File: src/rtl/icache_req_fifo_pkg.sv
// -----------------------------------------------------------------------------
// icache_req_fifo_pkg
//   Shared definitions for the icache request FIFO slice:
//     - word-length encoding carried with every queued request
//     - request entry width helper ({addr, wordlen})
// -----------------------------------------------------------------------------
package icache_req_fifo_pkg;

    typedef enum logic [1:0] {
        ICACHE_WL_BYTE = 2'b00,
        ICACHE_WL_HALF = 2'b01,
        ICACHE_WL_WORD = 2'b10,
        ICACHE_WL_RSVD = 2'b11
    } icache_wl_e;

    localparam int ICACHE_ADDRBITS = 32;
    localparam int ICACHE_QREQ_W   = ICACHE_ADDRBITS + 2;

    // Entry width for an arbitrary address width: address plus 2-bit wordlen.
    function automatic int icache_qreq_w(input int addrbits);
        return addrbits + 2;
    endfunction

endpackage

File: src/rtl/icache_req_fifo_if.sv
// -----------------------------------------------------------------------------
// icache_req_fifo_if
//   Handshake bundle between the request producers (miss/prefetch logic) and
//   the request FIFO, plus the status flags seen by the fetch FSM.
//   Modports:
//     master : producer/consumer side (drives push/pop/flush/err_clr)
//     slave  : FIFO side (drives head entry, level and flags)
// -----------------------------------------------------------------------------
interface icache_req_fifo_if #(
    parameter int ADDRBITS     = 32,
    parameter int QUEUECNTBITS = 3
);
    logic                    flush;
    logic                    push;
    logic [ADDRBITS-1:0]     push_addr;
    logic [1:0]              push_wordlen;
    logic                    pop;
    logic [ADDRBITS-1:0]     pop_addr;
    logic [1:0]              pop_wordlen;
    logic                    not_empty;
    logic                    full;
    logic                    almost_full;
    logic [QUEUECNTBITS:0]   level;
    logic                    err_overflow;
    logic                    err_underflow;
    logic                    err_clr;

    modport master (
        output flush, push, push_addr, push_wordlen, pop, err_clr,
        input  pop_addr, pop_wordlen, not_empty, full, almost_full, level,
               err_overflow, err_underflow
    );

    modport slave (
        input  flush, push, push_addr, push_wordlen, pop, err_clr,
        output pop_addr, pop_wordlen, not_empty, full, almost_full, level,
               err_overflow, err_underflow
    );
endinterface

File: src/rtl/icache_fifo_ctrl.sv
// -----------------------------------------------------------------------------
// icache_fifo_ctrl
//   Pointer / flag / error controller for the icache request FIFO.
//   Ports:
//     clk, reset_n            clock, asynchronous active-low reset
//     flush, push, pop        queue controls (flush wins over push/pop)
//     err_clr                 clears the sticky error flags
//     wr_en, wr_idx           storage write strobe and slot
//     rd_idx                  head slot for the read mux
//     not_empty, full,
//     almost_full, level      status, all derived from registered state
//     err_overflow,
//     err_underflow           sticky error flags
// -----------------------------------------------------------------------------
module icache_fifo_ctrl #(
    parameter int QUEUECNTBITS = 3,
    parameter int AF_MARGIN    = 2
) (
    input  logic                    clk,
    input  logic                    reset_n,
    input  logic                    flush,
    input  logic                    push,
    input  logic                    pop,
    input  logic                    err_clr,
    output logic                    wr_en,
    output logic [QUEUECNTBITS-1:0] wr_idx,
    output logic [QUEUECNTBITS-1:0] rd_idx,
    output logic                    not_empty,
    output logic                    full,
    output logic                    almost_full,
    output logic [QUEUECNTBITS:0]   level,
    output logic                    err_overflow,
    output logic                    err_underflow
);
    localparam int PW        = QUEUECNTBITS + 1;
    localparam int QUEUESIZE = 1 << QUEUECNTBITS;
    localparam logic [PW-1:0] AF_LEVEL = PW'(QUEUESIZE - AF_MARGIN);

    logic [PW-1:0] wr_ptr, rd_ptr;
    logic [PW-1:0] wr_ptr_nxt, rd_ptr_nxt;
    logic [PW-1:0] level_q;
    logic          is_empty, is_full;
    logic          push_acc, pop_acc;
    logic          ovf_set, unf_set;

    // Extra pointer MSB distinguishes full from empty when the slot bits match.
    assign is_empty = (wr_ptr == rd_ptr);
    assign is_full  = (wr_ptr[QUEUECNTBITS] != rd_ptr[QUEUECNTBITS]) &&
                      (wr_ptr[QUEUECNTBITS-1:0] == rd_ptr[QUEUECNTBITS-1:0]);

    // A push into a full queue is still taken when the head leaves the same cycle.
    assign push_acc = !flush && push && (!is_full || pop);
    assign pop_acc  = !flush && pop && !is_empty;
    assign ovf_set  = !flush && push && is_full && !pop;
    assign unf_set  = !flush && pop && is_empty;

    always_comb begin
        wr_ptr_nxt = wr_ptr;
        rd_ptr_nxt = rd_ptr;
        if (flush) begin
            wr_ptr_nxt = '0;
            rd_ptr_nxt = '0;
        end else begin
            if (push_acc) wr_ptr_nxt = wr_ptr + PW'(1);
            if (pop_acc)  rd_ptr_nxt = rd_ptr + PW'(1);
        end
    end

    always_ff @(posedge clk or negedge reset_n) begin
        if (!reset_n) begin
            wr_ptr        <= '0;
            rd_ptr        <= '0;
            level_q       <= '0;
            err_overflow  <= 1'b0;
            err_underflow <= 1'b0;
        end else begin
            wr_ptr  <= wr_ptr_nxt;
            rd_ptr  <= rd_ptr_nxt;
            level_q <= wr_ptr_nxt - rd_ptr_nxt;
            // Setting an error beats clearing it in the same cycle.
            if (ovf_set)      err_overflow <= 1'b1;
            else if (err_clr) err_overflow <= 1'b0;
            if (unf_set)      err_underflow <= 1'b1;
            else if (err_clr) err_underflow <= 1'b0;
        end
    end

    assign wr_en       = push_acc;
    assign wr_idx      = wr_ptr[QUEUECNTBITS-1:0];
    assign rd_idx      = rd_ptr[QUEUECNTBITS-1:0];
    assign not_empty   = !is_empty;
    assign full        = is_full;
    assign level       = level_q;
    assign almost_full = (level_q >= AF_LEVEL);

endmodule

File: src/rtl/icache_req_fifo.sv
// -----------------------------------------------------------------------------
// icache_req_fifo
//   Request FIFO between the icache miss/prefetch logic and the memory-fetch
//   FSM. Each entry holds {addr, wordlen}; the head entry is shown ahead on
//   pop_addr/pop_wordlen while not_empty is high.
//   Ports:
//     clk      rising-edge clock
//     reset_n  asynchronous active-low reset (storage itself is not reset)
//     bus      icache_req_fifo_if slave: push/pop/flush/err_clr in,
//              head entry, level, full/almost_full and sticky errors out
// -----------------------------------------------------------------------------
module icache_req_fifo
    import icache_req_fifo_pkg::*;
#(
    parameter int ADDRBITS     = 32,
    parameter int QUEUECNTBITS = 3,
    parameter int AF_MARGIN    = 2
) (
    input  logic                clk,
    input  logic                reset_n,
    icache_req_fifo_if.slave    bus
);
    localparam int QUEUESIZE = 1 << QUEUECNTBITS;
    localparam int ENTRY_W   = icache_qreq_w(ADDRBITS);

    logic [ENTRY_W-1:0]      mem [QUEUESIZE];
    logic [ENTRY_W-1:0]      head;
    logic                    wr_en;
    logic [QUEUECNTBITS-1:0] wr_idx;
    logic [QUEUECNTBITS-1:0] rd_idx;
    logic                    not_empty;
    logic                    full;
    logic                    almost_full;
    logic [QUEUECNTBITS:0]   level;
    logic                    err_overflow;
    logic                    err_underflow;

    icache_fifo_ctrl #(
        .QUEUECNTBITS (QUEUECNTBITS),
        .AF_MARGIN    (AF_MARGIN)
    ) u_ctrl (
        .clk           (clk),
        .reset_n       (reset_n),
        .flush         (bus.flush),
        .push          (bus.push),
        .pop           (bus.pop),
        .err_clr       (bus.err_clr),
        .wr_en         (wr_en),
        .wr_idx        (wr_idx),
        .rd_idx        (rd_idx),
        .not_empty     (not_empty),
        .full          (full),
        .almost_full   (almost_full),
        .level         (level),
        .err_overflow  (err_overflow),
        .err_underflow (err_underflow)
    );

    // Data-only storage: no reset, contents are meaningless until written.
    always_ff @(posedge clk) begin
        if (wr_en) mem[wr_idx] <= {bus.push_addr, bus.push_wordlen};
    end

    // Show-ahead read: head slot is always driven, qualified by not_empty.
    assign head              = mem[rd_idx];
    assign bus.pop_addr      = head[ENTRY_W-1:2];
    assign bus.pop_wordlen   = head[1:0];
    assign bus.not_empty     = not_empty;
    assign bus.full          = full;
    assign bus.almost_full   = almost_full;
    assign bus.level         = level;
    assign bus.err_overflow  = err_overflow;
    assign bus.err_underflow = err_underflow;

endmodule

File: src/flat_wrapper.sv
// flat-port wrapper written by rule: the top's interface ports become plain ports
module icache_req_fifo_flat import icache_req_fifo_pkg::*;
#(
    parameter int ADDRBITS     = 32,
    parameter int QUEUECNTBITS = 3,
    parameter int AF_MARGIN    = 2
)
  (clk, reset_n, bus_flush, bus_push, bus_push_addr, bus_push_wordlen, bus_pop, bus_err_clr, bus_pop_addr, bus_pop_wordlen, bus_not_empty, bus_full, bus_almost_full, bus_level, bus_err_overflow, bus_err_underflow);
  icache_req_fifo_if #(.ADDRBITS(ADDRBITS), .QUEUECNTBITS(QUEUECNTBITS)) bus_i ();
  input  logic clk;
  input  logic reset_n;
  input wire logic [$bits(bus_i.flush)-1:0] bus_flush;
  input wire logic [$bits(bus_i.push)-1:0] bus_push;
  input wire logic [$bits(bus_i.push_addr)-1:0] bus_push_addr;
  input wire logic [$bits(bus_i.push_wordlen)-1:0] bus_push_wordlen;
  input wire logic [$bits(bus_i.pop)-1:0] bus_pop;
  input wire logic [$bits(bus_i.err_clr)-1:0] bus_err_clr;
  output wire logic [$bits(bus_i.pop_addr)-1:0] bus_pop_addr;
  output wire logic [$bits(bus_i.pop_wordlen)-1:0] bus_pop_wordlen;
  output wire logic [$bits(bus_i.not_empty)-1:0] bus_not_empty;
  output wire logic [$bits(bus_i.full)-1:0] bus_full;
  output wire logic [$bits(bus_i.almost_full)-1:0] bus_almost_full;
  output wire logic [$bits(bus_i.level)-1:0] bus_level;
  output wire logic [$bits(bus_i.err_overflow)-1:0] bus_err_overflow;
  output wire logic [$bits(bus_i.err_underflow)-1:0] bus_err_underflow;
  assign bus_i.flush = bus_flush;
  assign bus_i.push = bus_push;
  assign bus_i.push_addr = bus_push_addr;
  assign bus_i.push_wordlen = bus_push_wordlen;
  assign bus_i.pop = bus_pop;
  assign bus_i.err_clr = bus_err_clr;
  assign bus_pop_addr = bus_i.pop_addr;
  assign bus_pop_wordlen = bus_i.pop_wordlen;
  assign bus_not_empty = bus_i.not_empty;
  assign bus_full = bus_i.full;
  assign bus_almost_full = bus_i.almost_full;
  assign bus_level = bus_i.level;
  assign bus_err_overflow = bus_i.err_overflow;
  assign bus_err_underflow = bus_i.err_underflow;
  icache_req_fifo #(.ADDRBITS(ADDRBITS), .QUEUECNTBITS(QUEUECNTBITS), .AF_MARGIN(AF_MARGIN)) u_core (.clk(clk), .reset_n(reset_n), .bus(bus_i));
endmodule
File: config.mk
export PLATFORM = ihp-sg13g2
export DESIGN_NAME = icache_req_fifo_flat
export DESIGN_NICKNAME = d
export VERILOG_FILES = /design/src/rtl/icache_req_fifo_pkg.sv /design/src/rtl/icache_req_fifo_if.sv /design/src/rtl/icache_fifo_ctrl.sv /design/src/rtl/icache_req_fifo.sv /design/src/flat_wrapper.sv
export SDC_FILE = /design/constraint.sdc
export NUM_CORES = 1
export LEC_CHECK = 0
export BUFFER_PORTS_ARGS = -buffer_cell sg13g2_buf_2
export CAP_MARGIN = 20
export CORE_MARGIN = 20
export CORE_UTILIZATION = 40
export CTS_CLUSTER_DIAMETER = 200
export DETAILED_ROUTE_END_ITERATION = 8
export GPL_TIMING_DRIVEN = 0
export PLACE_DENSITY = 0.67
export SLEW_MARGIN = 40
export SYNTH_ARGS = -nofsm -noshare
export SYNTH_HDL_FRONTEND = slang
export SYNTH_HIERARCHICAL = 1
export SYNTH_SLANG_ARGS = --single-unit
export TNS_END_PERCENT = 100
File: constraint.sdc
create_clock -name clk -period 1.8 [get_ports clk]
set_input_delay 0 -clock clk [delete_from_list [all_inputs] [get_ports clk]]
set_output_delay 0 -clock clk [all_outputs]
set_load 0.005 [all_outputs]
==> impl_summary.log <==
[metrics] status: completed
[metrics] sum of Metal3 wire segment lengths after detailed routing: approximately 19 mm
[metrics] DRT Pass-1 Iters: 4
[metrics] number of synthesized register bits: between 200 and 300
[metrics] aggregate routed wire length: between 40 and 50 mm
[metrics] yosys synthesis warning count: 5
[metrics] number of failing hold endpoints at the final stage: 0
[metrics] crit end category: flip-flop
[metrics] number of clock sinks: between 200 and 300
[metrics] startpoint of the worst register-to-register path: u_core/u_ctrl/rd_ptr[0]$_DFF_PN0_
[metrics] number of failing setup endpoints in the final timing report: 0
[metrics] Final Net Count: 1332
[metrics] placed wire-length estimate: 31.1 mm
[metrics] all-layer global routing usage: 0.0697
[metrics] floorplan die height: 288 um
[metrics] number of tap cells inserted: 0
[metrics] average wire per standard cell: 33.5 um
[metrics] achievable clock frequency: between 0.5 and 0.6 GHz
[metrics] timing endpoint of the critical path: u_core/u_ctrl/level[3]$_DFF_PN0_
[metrics] unrepaired setup endpoints after global routing: false
[metrics] Metal2 WL: roughly 24 mm
[metrics] sequential fraction of design power: 0.572
[metrics] register-to-register setup slack: roughly 0.088 ns
[metrics] class of the most critical hold timing path: input port to flip-flop
[metrics] clock slew at reported path FFs: 0.03 ns
[metrics] area of the die: ~83000 sq um
[metrics] Worst Max-Slew Pin Slew: 0.363 ns
[metrics] worst setup path category: flip-flop to flip-flop
[metrics] worst hold slack: roughly 0.044 ns
[metrics] Distinct cells, synth: 33
[metrics] fraction of layout instances using a drive strength above 1: 0.151
[metrics] critical path arrival: around 1.9 ns
[metrics] CTS tree: done
[metrics] number of global-route vias before repair: around 8400
[metrics] primary flip-flop cell chosen by synthesis mapping: sg13g2_dfrbpq_1
[metrics] element type at the critical path start: flip-flop
[metrics] net switching fraction of the power: 0.171
[metrics] Max-cap violations: 0
[metrics] initial core utilization: 0.411
[metrics] via count: approximately 7500
[metrics] worst setup skew after layout: roughly 0.0081 ns
[metrics] clock network fraction of total power: 0.303
[metrics] Final Max Tran Viols: 0
[metrics] ratio of final minimum period to clock period: 0.951
[metrics] CTS Root Cell: sg13g2_buf_8
[metrics] Register-to-Register Path Depth: 9
[metrics] critical register-to-register path endpoint: u_core/u_ctrl/level[3]$_DFF_PN0_
[metrics] commonest cells after routing, fill and taps aside: sg13g2_mux2_1, sg13g2_dfrbpq_1, sg13g2_tiehi
[metrics] Post-Synthesis Cell Area: approximately 25000 sq um
[metrics] Max H-tree Level: 3
[metrics] number of top-level pins: between 80 and 90
[metrics] residual overflow from global routing: 0
[metrics] Internal: around 15000 uW
[metrics] maximum number of pins on one net before global-route repair: 9
[metrics] Core Region: 59800 sq um
[metrics] final worst path period need: ~1.7 ns
[metrics] number of remaining DRC errors: 0
[metrics] floorplan row count: 64
[metrics] Critical Path Source: u_core/u_ctrl/rd_ptr[0]$_DFF_PN0_
[metrics] IR Drop Worst-Case VDD: approximately 10000 uV
[metrics] number of vias per cell after detailed routing: ~5.8
[metrics] P&R area growth vs syn: 22.7%
[metrics] pwr dens: 603 nW/um^2
[metrics] static leakage: approximately 2.1 uW
[metrics] Gate Count Post-Synth: 841
[metrics] clock buffer count from CTS: 45
[metrics] max-slew headroom at the worst pin: 0.855
[metrics] number of port buffers: 47
[metrics] core occupancy in the finished layout: 0.504
[metrics] number of antenna violations at the first check in global routing: 0
[metrics] 1st-iter DRT viols: approximately 250
[metrics] worst-path maximum fanout: 6
[metrics] Layout fillers: 3157
[metrics] multi-input gate area in the final layout: approximately 9000 sq um
[metrics] antenna fix cells: 0
[metrics] clock latency of the later-clocked register in the worst-skew pair: slightly above 0.3 ns
[metrics] Max Buffers Root-to-Sink: 3
[metrics] detailed-routed wire length on Metal4: roughly 87 um
[metrics] most common cell after layout, fill and taps aside: sg13g2_mux2_1
[metrics] cells taking the most area after synthesis: sg13g2_dfrbpq_1, sg13g2_mux2_1, sg13g2_mux4_1, sg13g2_buf_8, sg13g2_buf_1
[metrics] routability cong.: between 0.4 and 0.5
[metrics] top-area cell type share of the netlist area: 0.571
[metrics] post-synthesis cell type with the largest combined area: sg13g2_dfrbpq_1
[metrics] Sequential Area: between 10000 and 15000 sq um
[metrics] Die W: roughly 290 um
[metrics] combinational group share of total power: 0.125
[metrics] critical path required time: between 1.5 and 2 ns
[metrics] Final Instance Count excl. Fillers: ~1300
[metrics] synthesized area divided by synthesized cell count: around 29 sq um
[metrics] Sw Pwr: 3100 uW
[metrics] pins over their fanout limit: 0
[metrics] cell count after placement: roughly 1200
[metrics] global-route wire length before repair: between 60 and 70 mm
[metrics] Worst Hold Path Cells: 4
[metrics] remaining antenna violation count: 0
[metrics] proportion of synthesized chip area in sequential cells: 0.571
power by group through the flow:
stage          Clock [uW]  Sequential, uW  Combinational (uW)
2_1_floorplan           0           10300                1580
3_3_place_gp            0           10400                2160
3_5_place_dp            0           10500                2210
4_1_cts              5540           10400                2300
5_1_grt              5760           10500                2490
6_report             5500           10400                2270
final cells by class:
class	count	share of cell area
plain buffers	94	0.0499
clock buffers	49	0.0673
clock inverters	1	0.000241
inverters	5	0.000904
multi-input cells	455	0.299
flip-flops and latches	286	0.465
tie cells	272	0.0655
repair buffers	133	0.0519
logic make-up (layout without fill, tap and decap cells):
kind of cell | count (synthesis) | count (layout) | share of synthesized area
compound gates | 10 | 10 | 0.00428
buf+inv | 99 | 282 | 0.0624
other cells | 1 | 272 | 0.000296
mux | 376 | 376 | 0.333
flops | 286 | 286 | 0.571
simple gates | 52 | 52 | 0.0189
xor+xnor | 17 | 17 | 0.0100
state kept, by name, summed over array words and instances, names as in the netlist:
name                         cells
u_core/u_ctrl/err_underflow      1
u_core/u_ctrl/err_overflow       1
u_core/mem                     272
u_core/u_ctrl/rd_ptr             4
u_core/u_ctrl/wr_ptr             4
u_core/u_ctrl/level              4
per-stage QoR:
step                      TNS, ns  area [sq um]  worst slack [ns]  total power [uW]
after floorplan                 0         26500             0.306             11900
after global placement          0         26900            0.0291             12600
after detailed placement   -41.81         27300            -0.339             12700
after CTS                       0         30000            0.0157             18200
after global routing            0         30100           0.00179             18700
final                           0         30100            0.0881             18200
critical path, cell delays in order, from the launching register on:
cell,delay (ns)
sg13g2_dfrbpq_1,0.25
sg13g2_xnor2_1,0.16
sg13g2_nand4_1,0.16
sg13g2_o21ai_1,0.16
sg13g2_buf_1,0.14
sg13g2_xnor2_1,0.09
sg13g2_nor3_1,0.23
sg13g2_a22oi_1,0.16
sg13g2_a21oi_2,0.12
sg13g2_xor2_1,0.11
worst min-delay path by stage:
stage,to,startpoint,slack [ns]
floorplan,u_core/u_ctrl/err_overflow$_DFFE_PN0P_,reset_n,0.1
global placement,u_core/u_ctrl/rd_ptr[2]$_DFF_PN0_,bus_flush,0.17
detailed placement,u_core/u_ctrl/rd_ptr[2]$_DFF_PN0_,bus_flush,0.17
CTS,u_core/u_ctrl/rd_ptr[2]$_DFF_PN0_,bus_pop,0.009
global route,u_core/u_ctrl/rd_ptr[2]$_DFF_PN0_,bus_pop,0.03
finish,u_core/u_ctrl/rd_ptr[2]$_DFF_PN0_,bus_pop,0.04
synth_stat cells (all sizes together), types with 3 or more instances:
cell	count
or2	3
nand2	4
inv	5
nor2	19
mux4	68
nand2b	9
mux2	308
nor3	4
nand4	4
nand3	3
o21ai	5
dfrbpq	286
nor2b	3
xnor2	12
xor2	5
buf	94
layer usage:
| layer | up-vias | global-route usage | share of wire |
|---|---|---|---|
| Metal5 | - | 0 | 0 |
| Metal1 | 3995 | - | - |
| Metal4 | 0 | 0 | 0.0020 |
| Metal2 | 3431 | 0.171 | 0.55 |
| Metal3 | 25 | 0.113 | 0.45 |
timing repair:
| item | CTS | global route |
|---|---|---|
| hold buffers | 38 | 0 |
| hold endpoints to repair | 267 | 0 |
| setup buffers | 2 | 2 |
| pin swaps | 2 | 3 |
| gates resized for setup | 33 | 20 |
| setup endpoints to repair | 225 | 149 |
No activity file was read; power rests on OpenSTA's default activity.
